The PDK used here is ASAP7 with modified .lib files: the timing, capacitance and power values were changed, while the .lef, .gds and wire RC files are unchanged. All results below are for the modified .lib, and differ from what the original PDK gives.

File: src/rtl/harvard_sequencer.sv
// harvard_sequencer: fetch/execute control unit and ALU for the Harvard machine.
// Define HARVARD_SEQ_SINGLE_STEP_EN to add a STEP input that gates each instruction.
module harvard_sequencer #(
  parameter int PC_W = 8,
  parameter int I_W = 22,
  parameter int D_W = 16,
  parameter logic [PC_W-1:0] RESET_PC = '0
) (
  input  logic            CLK,
  input  logic            RST,
  input  logic            START,
`ifdef HARVARD_SEQ_SINGLE_STEP_EN
  input  logic            STEP,
`endif
  output logic [PC_W-1:0] PC,
  input  logic [I_W-1:0]  I,
  output logic [D_W-1:0]  DW,
  output logic [D_W-1:0]  OR,
  output logic [D_W-1:0]  data,
  output logic            D_we,
  input  logic [D_W-1:0]  DR,
  output logic [D_W-1:0]  AW,
  output logic            A_we,
  input  logic [D_W-1:0]  AR,
  output logic            EFW,
  output logic            CFW,
  input  logic            EFF,
  input  logic            CFF,
  output logic            BUSY,
  output logic            HALTED
);
  typedef enum logic [2:0] {S_IDLE, S_FETCH, S_EXEC, S_HALT, S_WAIT} state_t;
  localparam logic [3:0] OP_LDA = 4'h1, OP_STA = 4'h2, OP_ADD = 4'h3, OP_SUB = 4'h4,
                         OP_AND = 4'h5, OP_OR = 4'h6, OP_LDI = 4'h7, OP_JMP = 4'h8,
                         OP_JZ = 4'h9, OP_JC = 4'hA, OP_HLT = 4'hF;
  state_t          r_state;
  logic [PC_W-1:0] r_pc;
  logic [I_W-1:0]  r_ir;
  logic            r_efw, r_cfw, r_busy, r_halted;
  logic [3:0]      w_op;
  logic [D_W-1:0]  w_opd, w_res;
  logic [D_W:0]    w_add, w_sub;
  logic            w_exec, w_acc_op, w_carry, w_taken, w_unused;
  logic [PC_W-1:0] w_pc_next;
  assign w_op   = r_ir[I_W-1:I_W-4];
  assign w_opd  = r_ir[D_W-1:0];
  assign w_unused = ^r_ir[I_W-5:D_W];
  assign w_exec = (r_state == S_EXEC);
  // top bit of the extended difference is the unsigned borrow
  assign w_add  = {1'b0, AR} + {1'b0, DR};
  assign w_sub  = {1'b0, AR} - {1'b0, DR};
  assign w_carry = (w_op == OP_ADD) ? w_add[D_W] : w_sub[D_W];
  assign w_res  = (w_op == OP_LDA) ? DR :
                  (w_op == OP_ADD) ? w_add[D_W-1:0] :
                  (w_op == OP_SUB) ? w_sub[D_W-1:0] :
                  (w_op == OP_AND) ? (AR & DR) :
                  (w_op == OP_OR)  ? (AR | DR) :
                  (w_op == OP_LDI) ? w_opd : '0;
  assign w_acc_op = (w_op == OP_LDA) || (w_op == OP_ADD) || (w_op == OP_SUB) ||
                    (w_op == OP_AND) || (w_op == OP_OR) || (w_op == OP_LDI);
  assign w_taken = (w_op == OP_JMP) || ((w_op == OP_JZ) && EFF) || ((w_op == OP_JC) && CFF);
  assign w_pc_next = w_taken ? w_opd[PC_W-1:0] : r_pc + 1'b1;
  assign PC     = r_pc;
  assign DW     = w_opd;
  assign OR     = w_opd;
  assign data   = AR;
  assign AW     = w_res;
  assign A_we   = w_exec && !RST && w_acc_op;
  assign D_we   = w_exec && !RST && (w_op == OP_STA);
  assign EFW    = r_efw;
  assign CFW    = r_cfw;
  assign BUSY   = r_busy;
  assign HALTED = r_halted;
  always_ff @(posedge CLK)
    if (RST) begin
      r_state  <= S_IDLE;
      r_pc     <= RESET_PC;
      r_ir     <= '0;
      r_efw    <= 1'b0;
      r_cfw    <= 1'b0;
      r_busy   <= 1'b0;
      r_halted <= 1'b0;
    end else
      case (r_state)
        S_IDLE, S_HALT:
          if (START) begin
            r_state  <= S_FETCH;
            r_pc     <= RESET_PC;
            r_busy   <= 1'b1;
            r_halted <= 1'b0;
          end
        S_FETCH: begin
          r_ir    <= I;
          r_state <= S_EXEC;
        end
        S_EXEC: begin
          if (w_acc_op) r_efw <= (w_res == '0);
          if ((w_op == OP_ADD) || (w_op == OP_SUB)) r_cfw <= w_carry;
          if (w_op == OP_HLT) begin
            r_state  <= S_HALT;
            r_busy   <= 1'b0;
            r_halted <= 1'b1;
          end else begin
            r_pc <= w_pc_next;
`ifdef HARVARD_SEQ_SINGLE_STEP_EN
            r_state <= S_WAIT;
`else
            r_state <= S_FETCH;
`endif
          end
        end
`ifdef HARVARD_SEQ_SINGLE_STEP_EN
        S_WAIT: if (STEP) r_state <= S_FETCH;
`endif
        default: r_state <= S_IDLE;
      endcase
endmodule

File: config.mk
export PLATFORM = asap7
export DESIGN_NAME = harvard_sequencer
export DESIGN_NICKNAME = d
export VERILOG_FILES = /design/src/rtl/harvard_sequencer.sv
export SDC_FILE = /design/constraint.sdc
export NUM_CORES = 1
export LEC_CHECK = 0
export ABC_AREA = 0
export BUFFER_PORTS_ARGS = -buffer_cell BUFx4_ASAP7_75t_R
export CAP_MARGIN = 20
export CORE_UTILIZATION = 46
export CORNER = WC
export DETAILED_ROUTE_END_ITERATION = 10
export HOLD_SLACK_MARGIN = 3.0
export PLACE_DENSITY = 0.86
export SLEW_MARGIN = 20
export SYNTH_ARGS = -nofsm -noshare
export SYNTH_HDL_FRONTEND = slang
export SYNTH_SLANG_ARGS = --single-unit
export WC_NLDM_LIB_FILES = /design/modified/asap7sc7p5t_AO_RVT_SS_nldm_211120.lib /design/modified/asap7sc7p5t_INVBUF_RVT_SS_nldm_220122.lib /design/modified/asap7sc7p5t_OA_RVT_SS_nldm_211120.lib /design/modified/asap7sc7p5t_SIMPLE_RVT_SS_nldm_211120.lib /design/modified/asap7sc7p5t_SEQ_RVT_SS_nldm_220123.lib
File: constraint.sdc
# times in ps, capacitances in fF
create_clock -name CLK -period 1205 [get_ports CLK]
set_input_delay 361.5 -clock CLK [delete_from_list [all_inputs] [get_ports CLK]]
set_output_delay 361.5 -clock CLK [all_outputs]
set_load 1 [all_outputs]
File: asap7_excerpts/config.mk
# From asap7/config.mk (excerpt)
# A value set with ?= is a default, which the design's own settings replace.
export DONT_USE_CELLS          = *x1p*_ASAP7* *xp*_ASAP7*
export DONT_USE_CELLS          += SDF* ICG*
export MIN_ROUTING_LAYER       ?= M2
export MIN_CLK_ROUTING_LAYER   ?= M4
export MAX_ROUTING_LAYER       ?= M7
File: asap7_excerpts/tech.lef
# From asap7/lef/asap7_tech_1x_201209.lef (excerpt)
LAYER M1
  TYPE ROUTING ;
  DIRECTION VERTICAL ;
  PITCH 0.036 ;
  WIDTH 0.018 ;
END M1
LAYER M2
  TYPE ROUTING ;
  DIRECTION HORIZONTAL ;
  WIDTH 0.018 ;
  PITCH 0.045 0.036 ;
END M2
LAYER M3
  TYPE ROUTING ;
  DIRECTION VERTICAL ;
  PITCH 0.036 ;
  WIDTH 0.018 ;
END M3
LAYER M4
  TYPE ROUTING ;
  DIRECTION HORIZONTAL ;
  PITCH 0.048 ;
  WIDTH 0.024 ;
END M4
LAYER M5
  TYPE ROUTING ;
  DIRECTION VERTICAL ;
  PITCH 0.048 ;
  WIDTH 0.024 ;
END M5
LAYER M6
  TYPE ROUTING ;
  DIRECTION HORIZONTAL ;
  PITCH 0.064 ;
  WIDTH 0.032 ;
END M6
LAYER M7
  TYPE ROUTING ;
  DIRECTION VERTICAL ;
  PITCH 0.064 ;
  WIDTH 0.032 ;
  TYPE ROUTING ;
  DIRECTION VERTICAL ;
END M7
# From asap7/lef/asap7sc7p5t_28_R_1x_220121a.lef (excerpt)
SITE asap7sc7p5t
  CLASS CORE ;
  SIZE 0.054 BY 0.270 ;
END asap7sc7p5t
File: asap7_excerpts/setRC.tcl
# From asap7/setRC.tcl (excerpt)
# Resistance in kohm and capacitance in fF, per um of wire. Final timing uses extracted values instead.
set_layer_rc -layer M2 -resistance 4.62311E-02 -capacitance 1.84542E-01
set_layer_rc -layer M3 -resistance 3.63251E-02 -capacitance 1.53955E-01
set_layer_rc -layer M4 -resistance 2.03083E-02 -capacitance 1.89434E-01
set_layer_rc -layer M5 -resistance 1.93005E-02 -capacitance 1.71593E-01
set_layer_rc -layer M6 -resistance 1.18619E-02 -capacitance 1.76146E-01
set_layer_rc -layer M7 -resistance 1.25311E-02 -capacitance 1.47030E-01
set_wire_rc -signal -resistance 3.23151E-02 -capacitance 1.73323E-01
set_wire_rc -clock -resistance 5.13971E-02 -capacitance 1.44549E-01
File: asap7_excerpts/modified/cells.lib
/* Modified .lib (not the original ASAP7 values) */
/* An excerpt, not the whole library; the values are the modified ones that the flow read. It holds,
   for a selection of cell families, the type with the most instances after synthesis of run 1. Some
   cells of the worst setup path after layout of run 1 are included. Delay tables are given for some
   arcs of that path, cut to the rows and columns near its slews and loads. Further tables are
   examples, with their first few index points only. All files have the units and conditions of the
   first. Everything else is left out. */
/* /design/modified/asap7sc7p5t_AO_RVT_SS_nldm_211120.lib (modified) */
library (asap7sc7p5t_AO_RVT_SS_nldm_211120) {
  delay_model : table_lookup;
  capacitive_load_unit (1,ff);
  leakage_power_unit : "1pW";
  time_unit : "1ps";
  voltage_unit : "1V";
  input_threshold_pct_fall : 50;
  input_threshold_pct_rise : 50;
  nom_voltage : 0.63;
  output_threshold_pct_fall : 50;
  output_threshold_pct_rise : 50;
  slew_lower_threshold_pct_fall : 10;
  slew_lower_threshold_pct_rise : 10;
  slew_upper_threshold_pct_fall : 90;
  slew_upper_threshold_pct_rise : 90;
  lu_table_template (delay_template_7x7_x1) {
    variable_1 : input_net_transition;
    variable_2 : total_output_net_capacitance;
  }
  power_lut_template (power_template_7x7_x1) {
    variable_1 : input_transition_time;
    variable_2 : total_output_net_capacitance;
  }
  cell (AO21x1_ASAP7_75t_R) {
    area : 0.08748;
    leakage_power () {
      value : 1787.04;
    }
    pin (Y) {
      direction : output;
      function : "(A1 * A2) + (B)";
      max_capacitance : 46.08;
      timing () {
        related_pin : "A2";
        timing_sense : positive_unate;
        timing_type : combinational;
        cell_rise (delay_template_7x7_x1) {
          index_1 ("5, 10");
          index_2 ("0.72, 1.44");
          values ( \
            "26.1781, 31.7765", \
            "27.7649, 33.3489" \
          );
        }
      }
      internal_power () {
        related_pin : "B";
        when : "(!A1 * !A2)";
        rise_power (power_template_7x7_x1) {
          index_1 ("5, 10");
          index_2 ("0.72, 1.44");
          values ( \
            "0.108989, 0.112564", \
            "0.105832, 0.109546" \
          );
        }
      }
    }
    pin (A1) {
      direction : input;
      capacitance : 0.509361;
    }
    pin (A2) {
      direction : input;
      capacitance : 0.522969;
    }
    pin (B) {
      direction : input;
      capacitance : 0.52385;
    }
  }
}
/* /design/modified/asap7sc7p5t_INVBUF_RVT_SS_nldm_220122.lib (modified) */
library (asap7sc7p5t_INVBUF_RVT_SS_nldm_211120) {
  lu_table_template (delay_template_7x7_x1) {
    variable_1 : input_net_transition;
    variable_2 : total_output_net_capacitance;
  }
  power_lut_template (power_template_7x7_x1) {
    variable_1 : input_transition_time;
    variable_2 : total_output_net_capacitance;
  }
  cell (BUFx2_ASAP7_75t_R) {
    area : 0.0729;
    leakage_power () {
      value : 3300.33;
    }
    pin (Y) {
      direction : output;
      function : "A";
      max_capacitance : 92.16;
      internal_power () {
        related_pin : "A";
        rise_power (power_template_7x7_x1) {
          index_1 ("5, 10");
          index_2 ("1.44, 2.88, 5.76");
          values ( \
            "0.176645, 0.184691, 0.190987", \
            "0.174203, 0.181979, 0.188343" \
          );
        }
      }
    }
    pin (A) {
      direction : input;
      capacitance : 0.49637;
    }
  }
  cell (BUFx4f_ASAP7_75t_R) {
    area : 0.11664;
    pin (Y) {
      direction : output;
      function : "A";
      max_capacitance : 184.32;
      timing () {
        related_pin : "A";
        timing_sense : positive_unate;
        timing_type : combinational;
        cell_fall (delay_template_7x7_x1) {
          index_1 ("10, 20, 40, 80");
          index_2 ("2.88, 5.76, 11.52");
          values ( \
            "17.2542, 20.0789, 24.9236", \
            "19.5061, 22.3266, 27.171", \
            "23.8071, 26.657, 31.4978", \
            "30.3085, 33.3383, 38.3423" \
          );
        }
      }
    }
    pin (A) {
      direction : input;
      capacitance : 0.92964;
    }
  }
  cell (INVx1_ASAP7_75t_R) {
    area : 0.04374;
    leakage_power () {
      value : 707.158;
    }
    pin (Y) {
      direction : output;
      function : "!A";
      max_capacitance : 46.08;
    }
    pin (A) {
      direction : input;
      capacitance : 0.54404;
    }
  }
  cell (INVx5_ASAP7_75t_R) {
    area : 0.10206;
    pin (Y) {
      direction : output;
      function : "!A";
      max_capacitance : 184.32;
      timing () {
        related_pin : "A";
        timing_sense : negative_unate;
        timing_type : combinational;
        cell_rise (delay_template_7x7_x1) {
          index_1 ("5, 10");
          index_2 ("2.88, 5.76, 11.52");
          values ( \
            "7.89214, 11.4224, 18.3821", \
            "9.6002, 13.1603, 20.1554" \
          );
        }
      }
    }
    pin (A) {
      direction : input;
      capacitance : 2.53592;
    }
  }
}
/* /design/modified/asap7sc7p5t_OA_RVT_SS_nldm_211120.lib (modified) */
library (asap7sc7p5t_OA_RVT_SS_nldm_211120) {
  lu_table_template (delay_template_7x7_x1) {
    variable_1 : input_net_transition;
    variable_2 : total_output_net_capacitance;
  }
  cell (OA211x2_ASAP7_75t_R) {
    area : 0.11664;
    leakage_power () {
      value : 2558.98;
    }
    pin (Y) {
      direction : output;
      function : "(A1 * B * C) + (A2 * B * C)";
      max_capacitance : 92.16;
    }
    pin (A1) {
      direction : input;
      capacitance : 0.402741;
    }
    pin (A2) {
      direction : input;
      capacitance : 0.428449;
    }
    pin (B) {
      direction : input;
      capacitance : 0.324798;
    }
    pin (C) {
      direction : input;
      capacitance : 0.333889;
    }
  }
  cell (OA31x2_ASAP7_75t_R) {
    area : 0.2187;
    pin (Y) {
      direction : output;
      function : "(A1 * B1) + (A2 * B1) + (A3 * B1)";
      max_capacitance : 92.16;
      timing () {
        related_pin : "A3";
        timing_sense : positive_unate;
        timing_type : combinational;
        cell_fall (delay_template_7x7_x1) {
          index_1 ("40, 80, 160");
          index_2 ("1.44, 2.88");
          values ( \
            "31.8269, 35.5981", \
            "37.3969, 41.3505", \
            "44.4633, 48.5768" \
          );
        }
      }
    }
    pin (A1) {
      direction : input;
      capacitance : 0.730824;
    }
    pin (A2) {
      direction : input;
      capacitance : 0.734614;
    }
    pin (A3) {
      direction : input;
      capacitance : 0.89364;
    }
    pin (B1) {
      direction : input;
      capacitance : 0.414881;
    }
  }
}
/* /design/modified/asap7sc7p5t_SIMPLE_RVT_SS_nldm_211120.lib (modified) */
library (asap7sc7p5t_SIMPLE_RVT_SS_nldm_211120) {
  lu_table_template (delay_template_7x7_x1) {
    variable_1 : input_net_transition;
    variable_2 : total_output_net_capacitance;
  }
  cell (AND2x2_ASAP7_75t_R) {
    area : 0.08748;
    leakage_power () {
      value : 3432.86;
    }
    pin (Y) {
      direction : output;
      function : "(A * B)";
      max_capacitance : 92.16;
      timing () {
        related_pin : "A";
        timing_sense : positive_unate;
        timing_type : combinational;
        cell_rise (delay_template_7x7_x1) {
          index_1 ("5, 10");
          index_2 ("1.44, 2.88, 5.76");
          values ( \
            "24.0819, 28.9105, 37.4153", \
            "25.2954, 30.1217, 38.6324" \
          );
        }
      }
    }
    pin (A) {
      direction : input;
      capacitance : 0.478821;
    }
    pin (B) {
      direction : input;
      capacitance : 0.524715;
    }
  }
  cell (FAx1_ASAP7_75t_R) {
    area : 0.20412;
    pin (CON) {
      direction : output;
      function : "(!A * !B) + (!A * !CI) + (!B * !CI)";
      max_capacitance : 46.08;
    }
    pin (SN) {
      direction : output;
      function : "(A * B * !CI) + (A * !B * CI) + (!A * B * CI) + (!A * !B * !CI)";
      max_capacitance : 46.08;
      timing () {
        related_pin : "CI";
        timing_sense : non_unate;
        timing_type : combinational;
        cell_rise (delay_template_7x7_x1) {
          index_1 ("10, 20, 40");
          index_2 ("0.72, 1.44");
          values ( \
            "48.6817, 67.5901", \
            "51.5528, 70.4185", \
            "57.5502, 76.5825" \
          );
        }
      }
    }
    pin (A) {
      direction : input;
      capacitance : 1.58053;
    }
    pin (B) {
      direction : input;
      capacitance : 1.72938;
    }
    pin (CI) {
      direction : input;
      capacitance : 1.31233;
    }
  }
  cell (MAJx2_ASAP7_75t_R) {
    area : 0.13122;
    leakage_power () {
      value : 3201.87;
    }
    pin (Y) {
      direction : output;
      function : "(A * B) + (A * C) + (B * C)";
      max_capacitance : 92.16;
    }
    pin (A) {
      direction : input;
      capacitance : 0.522527;
    }
    pin (B) {
      direction : input;
      capacitance : 0.983456;
    }
    pin (C) {
      direction : input;
      capacitance : 0.829664;
    }
  }
  cell (NAND2x1_ASAP7_75t_R) {
    area : 0.08748;
    leakage_power () {
      value : 1274.88;
    }
    pin (Y) {
      direction : output;
      function : "(!A) + (!B)";
      max_capacitance : 46.08;
      timing () {
        related_pin : "A";
        timing_sense : negative_unate;
        timing_type : combinational;
        cell_rise (delay_template_7x7_x1) {
          index_1 ("5, 10, 20");
          index_2 ("0.72, 1.44, 2.88");
          values ( \
            "9.51061, 12.5263, 18.4306", \
            "10.5553, 13.5968, 19.5257", \
            "12.803, 15.8261, 21.7551" \
          );
        }
      }
    }
    pin (A) {
      direction : input;
      capacitance : 1.20237;
    }
    pin (B) {
      direction : input;
      capacitance : 1.20178;
    }
  }
  cell (NOR2x1_ASAP7_75t_R) {
    area : 0.08748;
    leakage_power () {
      value : 1852.97;
    }
    pin (Y) {
      direction : output;
      function : "(!A * !B)";
      max_capacitance : 46.08;
      timing () {
        related_pin : "B";
        timing_sense : negative_unate;
        timing_type : combinational;
        cell_fall (delay_template_7x7_x1) {
          index_1 ("20, 40, 80, 160");
          index_2 ("0.72, 1.44");
          values ( \
            "14.8409, 18.5098", \
            "19.7738, 24.7696", \
            "26.7781, 33.8119", \
            "36.9012, 46.4953" \
          );
        }
      }
    }
    pin (A) {
      direction : input;
      capacitance : 1.21286;
    }
    pin (B) {
      direction : input;
      capacitance : 1.23279;
    }
  }
  cell (OR2x2_ASAP7_75t_R) {
    area : 0.08748;
    leakage_power () {
      value : 2137.34;
    }
    pin (Y) {
      direction : output;
      function : "(A) + (B)";
      max_capacitance : 92.16;
    }
    pin (A) {
      direction : input;
      capacitance : 0.56291;
    }
    pin (B) {
      direction : input;
      capacitance : 0.579317;
    }
  }
  cell (OR3x1_ASAP7_75t_R) {
    area : 0.08748;
    pin (Y) {
      direction : output;
      function : "(A) + (B) + (C)";
      max_capacitance : 46.08;
      timing () {
        related_pin : "C";
        timing_sense : positive_unate;
        timing_type : combinational;
        cell_fall (delay_template_7x7_x1) {
          index_1 ("20, 40");
          index_2 ("1.44, 2.88, 5.76");
          values ( \
            "32.1227, 37.7203, 47.3184", \
            "34.3951, 39.9736, 49.5953" \
          );
        }
      }
    }
    pin (A) {
      direction : input;
      capacitance : 0.653523;
    }
    pin (B) {
      direction : input;
      capacitance : 0.607975;
    }
    pin (C) {
      direction : input;
      capacitance : 0.608595;
    }
  }
  cell (XNOR2x2_ASAP7_75t_R) {
    area : 0.16038;
    leakage_power () {
      value : 4657.54;
    }
    pin (Y) {
      direction : output;
      function : "(A * B) + (!A * !B)";
      max_capacitance : 92.16;
      timing () {
        related_pin : "A";
        timing_sense : positive_unate;
        timing_type : combinational;
        when : "B";
        cell_rise (delay_template_7x7_x1) {
          index_1 ("5, 10");
          index_2 ("1.44, 2.88");
          values ( \
            "21.2691, 25.1943", \
            "22.1518, 26.0784" \
          );
        }
      }
    }
    pin (A) {
      direction : input;
      capacitance : 1.07361;
    }
    pin (B) {
      direction : input;
      capacitance : 1.02196;
    }
  }
}
/* /design/modified/asap7sc7p5t_SEQ_RVT_SS_nldm_220123.lib (modified) */
library (asap7sc7p5t_SEQ_RVT_SS_nldm_220123) {
  lu_table_template (delay_template_7x7) {
    variable_1 : input_net_transition;
    variable_2 : total_output_net_capacitance;
  }
  power_lut_template (passive_power_template_7x1) {
    variable_1 : input_transition_time;
  }
  cell (DFFHQNx1_ASAP7_75t_R) {
    area : 0.2916;
    leakage_power () {
      value : 6265;
    }
    pin (QN) {
      direction : output;
      function : "IQN";
      max_capacitance : 46.08;
      timing () {
        related_pin : "CLK";
        timing_sense : non_unate;
        timing_type : rising_edge;
        cell_rise (delay_template_7x7) {
          index_1 ("5, 10, 20");
          index_2 ("0.72, 1.44");
          values ( \
            "52.3591, 58.1664", \
            "53.7324, 59.5357", \
            "56.5293, 62.329" \
          );
        }
      }
    }
    pin (CLK) {
      direction : input;
      capacitance : 0.486835;
      internal_power () {
        when : "(!D * !QN)";
        fall_power (passive_power_template_7x1) {
          index_1 ("5, 10");
          values ( \
            "0.392633, 0.390803" \
          );
        }
      }
    }
    pin (D) {
      direction : input;
      capacitance : 0.571951;
    }
    ff (IQN,IQNN) {
      clocked_on : "CLK";
      next_state : "!D";
    }
  }
}
(results with the modified .lib)
# Yosys cells after proc, flatten, opt, wreduce, memory -nomap -nowiden
# Index checks and enable logic that the tools add are counted.
# op_classes
add_sub_neg	3
n_eq_ne	17
mux	20
bitwise	2
reduce_logical	22
# ops
operator	n
2-to-1 mux 16 bit	6
2-to-1 mux 8 bit	3
adder 16 x 16 -> 17 bit	1
subtractor 16 x 16 -> 17 bit	1
bitwise AND 16 bit	1
== test 4 x 3 -> 1 bit, second input constant	4
== test 4 bit, second input constant	4
logical NOT 16 bit	1
OR 16 bit	1
one-hot mux 8 bit (2 select lines)	1
one-hot mux 3 bit (3 select lines)	1
adder 8 x 1 -> 8 bit, second input constant	1
== test 4 x 2 -> 1 bit, second input constant	2
logical OR 1 bit	8
== test 3 x 2 -> 1 bit, second input constant	2
AND reduction 3 bit	2
logical AND 1 bit	5
2-to-1 mux 1 bit	5
== test 4 x 1 -> 1 bit, second input constant	1
inequality test 2 bit, second input constant	2
one-hot mux 1 bit (2 select lines)	2
AND reduction 2 bit	2
== test 3 x 1 -> 1 bit, second input constant	1
logical NOT 3 bit	1
6 further kinds	6
# totals
regBits	37
in_bits	59

# Longest topological paths before layout
# Gate-level depths: netlist of run 1.
# logic_depth
ltp_word	8
depth_mapped	17
depth_no_buf	16

# Worst setup path before layout of run 1
# No wires, ideal clock.
# synth_path
path_type	input to output
start	in DR[2]
end	out AW[15]
arrival_ps	881.1
t_required_ps	843.5
slack_ps	-37.6
cell_stages	15
n_path_buf	1
path_cell_list	BUFx2 > INVx1 > OA211x2 > AO21x1 > OA31x2 > AO21x2 > AOI221x1 > NOR2x1 > OR2x2 > MAJx2 > MAJx2 > FAx1 > INVx1 > AO221x1 > OR3x1
# synth_between
elab_chain_len	4
word_cells_on_any_way	5
cone_classes	add/sub: 2; mux: 3
# synth_lines
element	line_no	text
start: declaration	21	input logic [D_W-1:0] DR,
subtractor 16 x 16 -> 17 bit	51	assign w_sub = {1'b0, AR} - {1'b0, DR};
2-to-1 mux 16 bit	55	(w_op == OP_SUB) ? w_sub[D_W-1:0] :
2-to-1 mux 16 bit *	54	(w_op == OP_ADD) ? w_add[D_W-1:0] :
2-to-1 mux 16 bit *	53	assign w_res = (w_op == OP_LDA) ? DR :
end: declaration	22	output logic [D_W-1:0] AW,
# Mark *: on every way between the ends. The rest lies on a longest branch, timed or not.

# Final worst setup path of run 1
# layout_path
start	in AR[0]
end	out AW[15]
# layout_between
elab_chain_len	4
word_cells_on_any_way	5
cone_classes	add/sub: 2; mux: 3
# layout_lines
element	line_no	text
start: declaration	24	input logic [D_W-1:0] AR,
subtractor 16 x 16 -> 17 bit	51	
2-to-1 mux 16 bit	55	
2-to-1 mux 16 bit *	54	
2-to-1 mux 16 bit *	53	
# Marks and branches as above.

# Use of the excerpt's cells after synthesis of run 1
# synth_cells_by_type
cell	n	total_area_um2
BUFx2	100	7.290
INVx1	67	2.931
AO21x1	66	5.774
AND2x2	47	4.112
DFFHQNx1	34	9.914
MAJx2	26	3.412
OA211x2	24	2.799
XNOR2x2	21	3.368
NAND2x1	17	1.487
NOR2x1	17	1.487
OR2x2	12	1.050
OR3x1	12	1.050
OA31x2	3	0.656
FAx1	3	0.612
BUFx4f	1	0.117
types not in the excerpt (32)	161	20.674
total	611	66.733

# Cell delays on the worst setup path of the routed design of run 1
# With extracted wires. A load is pins plus wire; the timer also models wire resistance, so a delay can differ from the table's value at that load.
# layout_launch
path_type	input to output
port_arrival_ps	361.5
# layout_arcs
cell	arc	edge_in_out	input_wire_delay_ps	in_slew_ps	fanout	load_cap_fF	cell_delay_ps	t_out_ps
BUFx12f	A -> Y	fall -> fall	0.2	0.5	2	3.26	12.7	374.3
INVx5	A -> Y	fall -> rise	0.3	6.5	3	2.05	7.3	381.9
AO21x1	A2 -> Y	rise -> rise	0.2	8.2	2	1.44	32.7	414.9
AOI211x1	A1 -> Y	rise -> fall	0.1	29.0	1	1.40	34.7	449.6
OA31x2	A3 -> Y	fall -> fall	0.2	46.4	2	1.54	32.9	482.8
AO21x2	A1 -> Y	fall -> fall	0.2	14.7	2	1.82	43.8	526.7
AOI221x1	B2 -> Y	fall -> rise	0.2	21.3	2	1.96	38.2	565.2
NOR2x1	B -> Y	rise -> fall	0.2	60.5	2	1.38	28.9	594.2
OR2x2	A -> Y	fall -> fall	0.1	28.2	1	0.71	24.0	618.4
MAJx2	A -> Y	fall -> fall	0.1	8.6	1	0.58	34.7	653.1
MAJx2	A -> Y	fall -> fall	0.0	13.7	1	1.48	39.1	692.3
FAx1	CI -> SN	fall -> rise	0.1	17.9	1	0.67	49.6	742.0
INVx1	A -> Y	rise -> fall	0.0	51.0	1	0.63	17.6	759.7
AO221x1	A2 -> Y	fall -> fall	0.1	17.6	1	0.85	52.0	811.7
OR3x1	C -> Y	fall -> fall	0.1	22.5	2	2.33	35.7	847.4
BUFx4f	A -> Y	fall -> fall	0.5	22.2	1	1.25	18.4	866.3
# layout_capture
arrival_ps	866.4
t_required_ps	843.5
slack_ps	-22.9

(results with the modified .lib)
==> results of run 1 <==
power by group through the flow:
stage	registers, mW	clock network [mW]	logic, mW
after floorplan	0.0267	0	0.0525
after global placement	0.0273	0	0.0645
after detailed placement	0.0274	0	0.0654
after CTS	0.0267	0.0201	0.0663
after global routing	0.0268	0.0209	0.0688
final	0.0266	0.0202	0.0665
layout by cell type (no fill, tap or decap), types with 4 or more instances in the layout:
cell type and n:
BUFx4 133, AO21x1 66, INVx1 62, AND2x2 47, BUFx3 35, DFFHQNx1 34
MAJx2 26, OA211x2 24, OA21x2 22, AO221x1 21, XNOR2x2 21, NAND2x1 17
NOR2x1 17, XOR2x2 15, AND3x1 14, OR2x2 12, OR3x1 12, AOI211x1 8
AO222x2 7, AO32x1 7, AO22x1 5, OAI21x1 5, OR5x1 5, BUFx4f 5
INVx2 4, AOI21x1 4, OR4x1 4
registers in the layout, indices dropped and copies added, names as in the netlist:
register / cells
EFW: 1
r_state: 2
CFW: 1
BUSY: 1
HALTED: 1
PC: 8
r_ir: 20
worst paths after layout:
check,depth (start not counted),from,end,slack [ps]
max,16,AR[0],AW[15],-23
min,2,EFW,EFW,64
max reg2reg,10,r_ir[18],EFW,645
min reg2reg,2,EFW,EFW,64
cell families after synthesis:
logic type               after synthesis  share of synthesized area
AO/OA/AOI/OAI                        186                      0.328
XOR/XNOR                              36                     0.0865
adder cells (fa/ha/maj)               29                     0.0603
buffers and inverters                186                      0.183
flip-flops                            34                      0.149
AND/OR/NAND/NOR                      140                      0.194
critical path: stages:
cell and delay [ps]:
BUFx12f 13, INVx5 7, AO21x1 33, AOI211x1 35
OA31x2 33, AO21x2 44, AOI221x1 38, NOR2x1 29
OR2x2 24, MAJx2 35, MAJx2 39, FAx1 50
INVx1 18, AO221x1 52, OR3x1 36, BUFx4f 18
through the flow:
stage                     setup TNS, ps  hold WS, ps
after floorplan                   -8.18         61.7
after global placement            -52.1         65.0
after detailed placement          -57.4         65.4
after CTS                         -28.6         65.7
after global routing              -41.2         69.8
final                             -22.9         64.4
area by class of cell:
cell class	instances	area [sq um]	share of cell area
repair buffers	169	17.1	0.219
clock buffers	6	0.627	0.00801
inverters	69	3.21	0.0410
multi-input cells	391	44.6	0.571
flip-flops and latches	34	9.91	0.127
well taps	88	2.57	0.0328
clock inverters	2	0.175	0.00224
repair_timing:
item                       CTS  global route
setup endpoints to repair    1             2
setup buffers                3             2
hold buffers                 0             0
gates resized for setup     15             0
pin swaps                   12            11
per-layer routing:
layer / up-vias / track usage / wire [um]
M2: 2950 / 0.202 / 542
M7: - / 0 / 0
M1: 2169 / - / -
M4: 88 / 0.0324 / 204
M6: 0 / 0 / 0
M5: 0 / 0.0281 / 69
M3: 417 / 0.203 / 800
==> results.md, run 1 <==
- Detail Placement HPWL: 1330 um
- Most frequent cell after synthesis: BUFx2
- Crit path required time: 844 ps
- Upper clock frequency limit: 814 MHz
- Total nets after synthesis: 673
- Area growth, synth to finish: 17.3%
- TritonCTS clock tree: built
- Biggest area consumer among synthesized cells: DFFHQNx1
- Path category of the worst min-delay check: flip-flop to flip-flop
- Final routed wire length divided by cell count: 2.13 um
- Count of boundary I/O pins: 137
- Commonest cells in the synthesized netlist: BUFx2, INVx1, AO21x1
- Drc violations: 0
- Switching power: 0.0362 mW
- Number of global-route vias before repair: 5,279
- Part of the power in combinational logic: 0.587
- Warnings from Yosys: 1
- H-tree depth: 2
- Count of input and output buffers: 134
- Number of nets in the layout: 732
- Slew at the pin closest to its max-slew limit: 206 ps
- Run status: complete, but fails checks
- Share of the synthesized area in the top cell type: 0.149
- Global placer's final weighted congestion: 0.615
- Post-route design area: 78.3 sq um
- Violations in the final reports: setup timing
- Clock root buffer: BUFx4
- Seq cells post-synth: 34
- Starting Density: 0.469
- Chip Width: 14.0 um
- Total power consumption of the routed design: 0.113 mW
- Total vias in the final route: 5,624
- Max-slew headroom at the worst pin: 0.356
- Top fanout value on the critical path: 3
- Area of the mapped netlist: 66.7 sq um
- Fraction of final layout cells sized beyond drive strength 1: 0.560
- Number of diodes: 0
- Clk pwr share: 0.178
- Async set-reset flop share out of synthesis: 0
- Worst-case clock buffer depth: 2
- Remaining Overflow, GRT: 0
- PD cells: 1450 nW/um^2
- Area contributors post-synth: DFFHQNx1, BUFx2, AO21x1, AND2x2, MAJx2
- TritonRoute pass-1 iters: 4
- Placed cell count: 746
- Num Clock Sinks: 34
- Number of routed nets with antenna violations: 0
- Cell Rows: 44
- Primary flip-flop cell chosen by synthesis mapping: DFFHQNx1
- Largest net degree at the start of global routing: 28
- Clk Latency, worst-skew pair: 49 ps
- Maximum VDD drop: 0.423 mV
- Final hold viol count: 0
- Pre-CTS setup slack: -57.4 ps
- Avg Synthesized Cell Area: 0.109 sq um
- Tot GR Track Use: 0.0964
- Final standard cell utilization of the core: 0.549
- Internal: 0.0756 mW
- Kind of end point of the critical path: output port
- Setup Skew: 3.50 ps
- Wire length of the first global-routing pass: 2480 um
- Register clock-pin slew on the reported worst setup and hold paths: 21 ps
- Cell count after synthesis: 611
- Path type of the worst setup path: primary input to output port
- Portion of total power attributed to sequential cells: 0.235
- Area post-placement: 76.6 sq um
- Total routed wirelength: 1620 um
- Height of the chip: 14.0 um
- Switching share of power: 0.319
- Crit path time final: 1228 ps
- Kind of launch point of the worst setup path: primary input
- Number of fill cells: 764
- Area enclosed by the die boundary: 197 sq um
- Register area share after synthesis: 0.149
- Number of standard cells in the layout, taps in and fillers out: 759
- Total core area: 142 sq um
- Final worst-path cycle share: 1.02
- Max-cap violation count: 0
- 1st-iter DRT viols: 153
- Number of different library cells in the post-synthesis netlist: 47
- CTS buffer count: 5
- Final setup vio count: 1
- Leakage power figure: 1600 nW
- Drt via density: 7.41
- RSZ-0062 raised after global routing: true
- Worst setup slack after layout: -22.9 ps
- Worst EP arrival: 866 ps
- Final max-slew violation count: 0
Power figures use the tool's default switching activity.
==> run 2, diff against run 1 <==
--- a/config.mk
+++ b/config.mk
@@ -6,13 +6,14 @@
 export NUM_CORES = 1
 export LEC_CHECK = 0
 export ABC_AREA = 0
-export BUFFER_PORTS_ARGS = -buffer_cell BUFx4_ASAP7_75t_R
 export CAP_MARGIN = 20
 export CORE_UTILIZATION = 46
 export CORNER = WC
 export DETAILED_ROUTE_END_ITERATION = 10
+export DONT_BUFFER_PORTS = 1
 export HOLD_SLACK_MARGIN = 3.0
-export PLACE_DENSITY = 0.86
+export PLACE_DENSITY = 0.74
+export SKIP_LAST_GASP = 1
 export SLEW_MARGIN = 20
 export SYNTH_ARGS = -nofsm -noshare
 export SYNTH_HDL_FRONTEND = slang
==> constraint.sdc (replaced) <==
# times in ps, capacitances in fF
create_clock -name CLK -period 1460 [get_ports CLK]
set_input_delay 438 -clock CLK [delete_from_list [all_inputs] [get_ports CLK]]
set_output_delay 438 -clock CLK [all_outputs]
set_load 1 [all_outputs]
(results with the modified .lib)
==> run 2 against run 1 <==
Compared with the run above:
- wire length is 4.5% lower
- the run now ends clean
- sequential power shrank 18%
- clock power is 28% lower
- combinational power is 44% lower
- die area unchanged
- worst hold slack improved by 0.34 ps
- setup slack better by 83 ps
- register-to-register slack better by 250 ps
- total power is 35% lower
==> results.md, run 2 (synthesized netlist as in run 1, its figures left out) <==
- Most frequent cells in the layout: INVx1, AO21x1, AND2x2 (was BUFx4, AO21x1, INVx1)
- Worst Hold Endpoint: EFW (unchanged)
- Worst reg2reg path startpoint: r_ir[18] (unchanged)
- Leakage power figure: 934 nW (was 1600 nW)
- Register clock-pin slew on the reported worst setup and hold paths: 21 ps (about the same)
- Wire length of the first global-routing pass: 2310 um (was 2480 um)
- RSZ-0062 raised after global routing: false (was true)
- Worst setup slack after layout: 60.3 ps (was -22.9 ps)
- Setup Skew: 3.15 ps (was 3.50 ps)
- Clock root buffer: BUFx4 (unchanged)
- Clk Latency, worst-skew pair: 48 ps (was 49 ps)
- CTS buffer count: 5 (unchanged)
- Final setup vio count: 0 (was 1)
- GRT M4 Usage: 0.0384 (was 0.0324)
- Final hold viol count: 0 (unchanged)
- Kind of launch point of the worst setup path: primary input (unchanged)
- Number of routed nets with antenna violations: 0 (unchanged)
- Tot GR Track Use: 0.0922 (was 0.0964)
- Path category of the worst min-delay check: flip-flop to flip-flop (unchanged)
- Num Clock Sinks: 34 (unchanged)
- M3 global-route usage: 0.181 (was 0.203)
- Final routed wire length divided by cell count: 2.61 um (was 2.13 um)
- Number of global-route vias before repair: 4,530 (was 5,279)
- Upper clock frequency limit: 714 MHz
- PD cells: 1210 nW/um^2 (was 1450 nW/um^2)
- Starting Density: 0.469 (unchanged)
- Register with the most flip-flops: r_ir (unchanged)
- Min-Delay Startpoint: EFW (unchanged)
- Cell Rows: 44 (unchanged)
- M2 Resource Use GR: 0.194 (was 0.202)
- Drc violations: 0 (unchanged)
- Count of input and output buffers: 0 (was 134)
- Worst-case clock buffer depth: 2 (unchanged)
- Number of flip-flops in the largest register: 20 (unchanged)
- Setup Buffers After CTS: 0 (was 3)
- Number of diodes: 0 (unchanged)
- Kind of end point of the critical path: output port (unchanged)
- # resized after CTS: 0 (was 15)
- Reg2Reg Setup Slack: 896 ps (was 645 ps)
- Path type of the worst setup path: primary input to output port (unchanged)
- Top fanout value on the critical path: 6 (was 3)
- Maximum VDD drop: 0.367 mV (was 0.423 mV)
- Max-slew headroom at the worst pin: 0.352 (was 0.356)
- Fraction of final layout cells sized beyond drive strength 1: 0.402 (was 0.560)
- Area post-placement: 60.3 sq um (was 76.6 sq um)
- Largest net degree at the start of global routing: 28 (unchanged)
- Hold Path Depth: 2 (unchanged)
- Most common cell after layout, fill and taps aside: INVx1 (was BUFx4)
- Detail Placement HPWL: 1230 um (was 1330 um)
- Count of boundary I/O pins: 137 (unchanged)
- Pre-CTS setup slack: 64.5 ps (was -57.4 ps)
- Peak-usage layer in the global routing report: M2 (was M3)
- Final worst-path cycle share: 0.959
- Slew at the pin closest to its max-slew limit: 207 ps (was 206 ps)
- Total vias in the final route: 4,965 (was 5,624)
- Number of buffers inserted for hold repair after clock tree synthesis: 0 (unchanged)
- H-tree depth: 2 (unchanged)
- Worst EP arrival: 962 ps (was 866 ps)
- Area enclosed by the die boundary: 197 sq um (unchanged)
- Total negative slack: 0 ps (was -22.9 ps)
- Height of the chip: 14.0 um (unchanged)
- Area growth, synth to finish: -8.61% (was 17.3%)
- Chip Width: 14.0 um (unchanged)
- Drt via density: 8.40 (was 7.41)
- Number of nets in the layout: 565 (was 732)
- Run status: finished, final reports clean (was complete, but fails checks)
- Max-cap violation count: 0 (unchanged)
- Total routed wirelength: 1540 um (was 1620 um)
- Final max-slew violation count: 0 (unchanged)
- Total core area: 142 sq um (unchanged)
- TritonCTS clock tree: built (unchanged)
- Crit path required time: 1022 ps (was 844 ps)
- 1st-iter DRT viols: 185 (was 153)
- Post-route design area: 61.0 sq um (was 78.3 sq um)
- Cell count of the worst reg-to-reg path: 10 (unchanged)
- Remaining Overflow, GRT: 0 (unchanged)
- Crit path time final: 1400 ps
- TritonRoute pass-1 iters: 4 (unchanged)
- Reg-to-reg critical path endpoint: EFW (unchanged)
- Global placer's final weighted congestion: 0.592 (was 0.615)
## run 2: final cells by class
type | instances | area [sq um]
Fill cell | 691 | 81.4
Multi-Input combinational cell | 391 | 44.6
Sequential cell | 34 | 9.91
Inverter | 69 | 3.05
Tap cell | 88 | 2.57
Clock buffer | 5 | 0.510
Timing Repair Buffer | 2 | 0.175
Clock inverter | 2 | 0.146
## run 2: worst max path at each step
| stage | to | startpoint | slack (ps) |
|---|---|---|---|
| final | AW[15] | AR[0] | 60 |
| after global routing | AW[15] | AR[0] | 45 |
| after CTS | AW[15] | AR[0] | 60 |
| after detailed placement | AW[15] | AR[0] | 64 |
| after global placement | AW[15] | AR[0] | 64 |
| after floorplan | AW[15] | DR[2] | 64 |
## run 2: worst max-delay path: stages
cell	delay [ps]
INVx1	14
AO21x1	41
AOI211x1	37
OA31x2	34
AO21x2	52
AOI221x1	46
NOR2x1	40
OR2x2	27
MAJx2	38
MAJx2	41
FAx1	48
INVx1	17
AO221x1	51
OR3x1	34
## run 2: per-stage QoR
stage / util / power [mW] / hold slack, ps / std cells
global route: 0.428 / 0.0759 / 68.8 / 591
detailed placement: 0.424 / 0.0595 / 64.8 / 584
global placement: 0.424 / 0.0590 / 64.6 / 584
CTS: 0.428 / 0.0738 / 65.3 / 591
finish: 0.428 / 0.0736 / 64.8 / 591
floorplan: - / 0.0652 / 61.7 / 611
## run 2: report_power, final
group	total, mW	leakage (nW)	internal [mW]	switching (mW)
Sequential	0.0218	180	0.0206	0.00107
Combinational	0.0371	737	0.0206	0.0158
Clock	0.0146	16.6	0.00688	0.00775
## run 2: metal layers
metal / part of all wire / wire, um
M3: 0.46 / 714
M5: 0.064 / 99
M7: 0 / 0
M6: 0 / 0
M2: 0.35 / 544
M4: 0.12 / 187
==> run 3, diff against run 2 <==
--- a/config.mk
+++ b/config.mk
@@ -5,14 +5,15 @@
 export SDC_FILE = /design/constraint.sdc
 export NUM_CORES = 1
 export LEC_CHECK = 0
-export ABC_AREA = 0
 export CAP_MARGIN = 20
+export CELL_PAD_IN_SITES_DETAIL_PLACEMENT = 0
+export CELL_PAD_IN_SITES_GLOBAL_PLACEMENT = 1
 export CORE_UTILIZATION = 46
 export CORNER = WC
 export DETAILED_ROUTE_END_ITERATION = 10
 export DONT_BUFFER_PORTS = 1
 export HOLD_SLACK_MARGIN = 3.0
-export PLACE_DENSITY = 0.74
+export PLACE_DENSITY = 0.91
 export SKIP_LAST_GASP = 1
 export SLEW_MARGIN = 20
 export SYNTH_ARGS = -nofsm -noshare
(results with the modified .lib)
==> run 3 against run 2 <==
Compared with the run above:
- critical path depth unchanged
- worst hold slack gained 1.4 ps
- clock skew down 0.39 ps
- core utilization rose by 0.10 points
- sequential cell count unchanged
- maximum frequency down 0.48%
- critical endpoint unchanged
==> results.md, run 3 (synthesized netlist as in run 1, its figures left out) <==
- Run status: finished, final reports clean (unchanged)
- Total power consumption of the routed design: 0.0756 mW (was 0.0736 mW)
- Largest net degree at the start of global routing: 28 (unchanged)
- Final hold viol count: 0 (unchanged)
- Register clock-pin slew on the reported worst setup and hold paths: 22 ps (was 21 ps)
- M2 Wirelength: 558 um (was 544 um)
- TritonCTS clock tree: built (unchanged)
- Setup Skew: 2.76 ps (was 3.15 ps)
- Upper clock frequency limit: 711 MHz (was 714 MHz)
- Max-cap violation count: 0 (unchanged)
- Count of boundary I/O pins: 137 (unchanged)
- Worst setup slack after layout: 53.5 ps (was 60.3 ps)
- Final max-slew violation count: 0 (unchanged)
- Global placer's final weighted congestion: 0.586 (was 0.592)
- Kind of end point of the critical path: output port (unchanged)
- Crit path required time: 1022 ps (about the same)
- Post-route design area: 61.1 sq um (was 61.0 sq um)
- PD cells: 1240 nW/um^2 (was 1210 nW/um^2)
- TritonRoute pass-1 iters: 4 (unchanged)
- Number of routed nets with antenna violations: 0 (unchanged)
- Final standard cell utilization of the core: 0.429 (was 0.428)
- Path category of the worst min-delay check: flip-flop to flip-flop (unchanged)
- CTS buffer count: 5 (unchanged)
- Most frequent cells in the layout: INVx1, AO21x1, AND2x2 (unchanged)
- Leakage power figure: 938 nW (was 934 nW)
- Clock root buffer: BUFx4 (unchanged)
- Path type of the worst setup path: primary input to output port (unchanged)
- # resized after CTS: 0 (unchanged)
- Max-slew headroom at the worst pin: 0.367 (was 0.352)
- Drt via density: 8.26 (was 8.40)
- Worst-case clock buffer depth: 2 (unchanged)
- Area enclosed by the die boundary: 197 sq um (unchanged)
- H-tree depth: 2 (unchanged)
- Kind of launch point of the worst setup path: primary input (unchanged)
- WL M3: 723 um (was 714 um)
- Number of fill cells: 722 (was 691)
- Total vias in the final route: 4,890 (was 4,965)
- Wire length of the first global-routing pass: 2300 um (was 2310 um)
- Remaining Overflow, GRT: 0 (unchanged)
- Chip Width: 14.0 um (unchanged)
- Detail Placement HPWL: 1240 um (was 1230 um)
- Top fanout value on the critical path: 6 (unchanged)
- Drc violations: 0 (unchanged)
- Number of global-route vias before repair: 4,439 (was 4,530)
- Maximum VDD drop: 0.369 mV (was 0.367 mV)
- Clk Latency, worst-skew pair: 48 ps (about the same)
- Total routed wirelength: 1550 um (was 1540 um)
- Slew at the pin closest to its max-slew limit: 202 ps (was 207 ps)
- Final routed wire length divided by cell count: 2.61 um (about the same)
- Starting Density: 0.469 (unchanged)
- RSZ-0062 raised after global routing: false (unchanged)
- Area post-placement: 60.3 sq um (unchanged)
- Count of input and output buffers: 0 (unchanged)
- Cell Rows: 44 (unchanged)
- Worst EP arrival: 969 ps (was 962 ps)
- Most common cell after layout, fill and taps aside: INVx1 (unchanged)
- Area growth, synth to finish: -8.39% (was -8.61%)
- Final setup vio count: 0 (unchanged)
- Number of nets in the layout: 565 (unchanged)
- Final worst-path cycle share: 0.963 (was 0.959)
- M4 Wirelength: 180 um (was 187 um)
- 1st-iter DRT viols: 128 (was 185)
- Register with the most flip-flops: r_ir (unchanged)
- Number of diodes: 0 (unchanged)
- Setup Buffers After CTS: 0 (unchanged)
- Tot GR Track Use: 0.0923 (was 0.0922)
- Number of flip-flops in the largest register: 20 (unchanged)
- Num Clock Sinks: 34 (unchanged)
- Pre-CTS setup slack: 62.9 ps (was 64.5 ps)
- Crit path time final: 1407 ps (was 1400 ps)
- Fraction of final layout cells sized beyond drive strength 1: 0.403 (was 0.402)
- Total negative slack: 0 ps (unchanged)
- Total core area: 142 sq um (unchanged)
- Number of buffers inserted for hold repair after clock tree synthesis: 0 (unchanged)
- Height of the chip: 14.0 um (unchanged)
[run 3: worst paths after layout]
path / start / to / slack, ps / cells past startpoint
min reg2reg: EFW / EFW / 66 / 2
max: AR[0] / AW[15] / 53 / 14
max reg2reg: r_ir[18] / EFW / 896 / 10
min: EFW / EFW / 66 / 2
[run 3: per-stage QoR]
| stage | hold WS, ps | instances |
|---|---|---|
| 4_1_cts | 66.6 | 592 |
| 2_1_floorplan | 61.7 | 611 |
| 3_5_place_dp | 66.2 | 584 |
| 3_3_place_gp | 64.5 | 584 |
| 6_report | 66.2 | 592 |
| 5_1_grt | 68.3 | 592 |
[run 3: layout make-up]
class,instances,area [sq um],area share
sequential,34,9.91,0.162
timing repair buffer,2,0.175,0.00286
multi-input combinational,391,44.6,0.730
tap,88,2.57,0.0420
inverter,69,3.05,0.0498
clock buffer,6,0.627,0.0103
clock inverter,2,0.175,0.00286
[run 3: worst max-delay path, stage by stage]
cell and delay [ps]:
INVx1 14, AO21x1 40, AOI211x1 38, OA31x2 35, AO21x2 53, AOI221x1 46, NOR2x1 40, OR2x2 27
MAJx2 39, MAJx2 42, FAx1 50, INVx1 17, AO221x1 51, OR3x1 35
[run 3: where the power goes]
group          total [mW]  switching [mW]  internal (mW)
clock              0.0166         0.00825        0.00830
sequential         0.0218         0.00107         0.0206
combinational      0.0372          0.0159         0.0206
[run 3: routing by layer]
metal	up-vias	part of all wire	GRT usage
M5	0	0.055	0.0325
M2	2604	0.36	0.192
M4	105	0.12	0.0360
M1	1834	-	-
M6	0	0	0
M7	-	0	0
M3	347	0.47	0.188
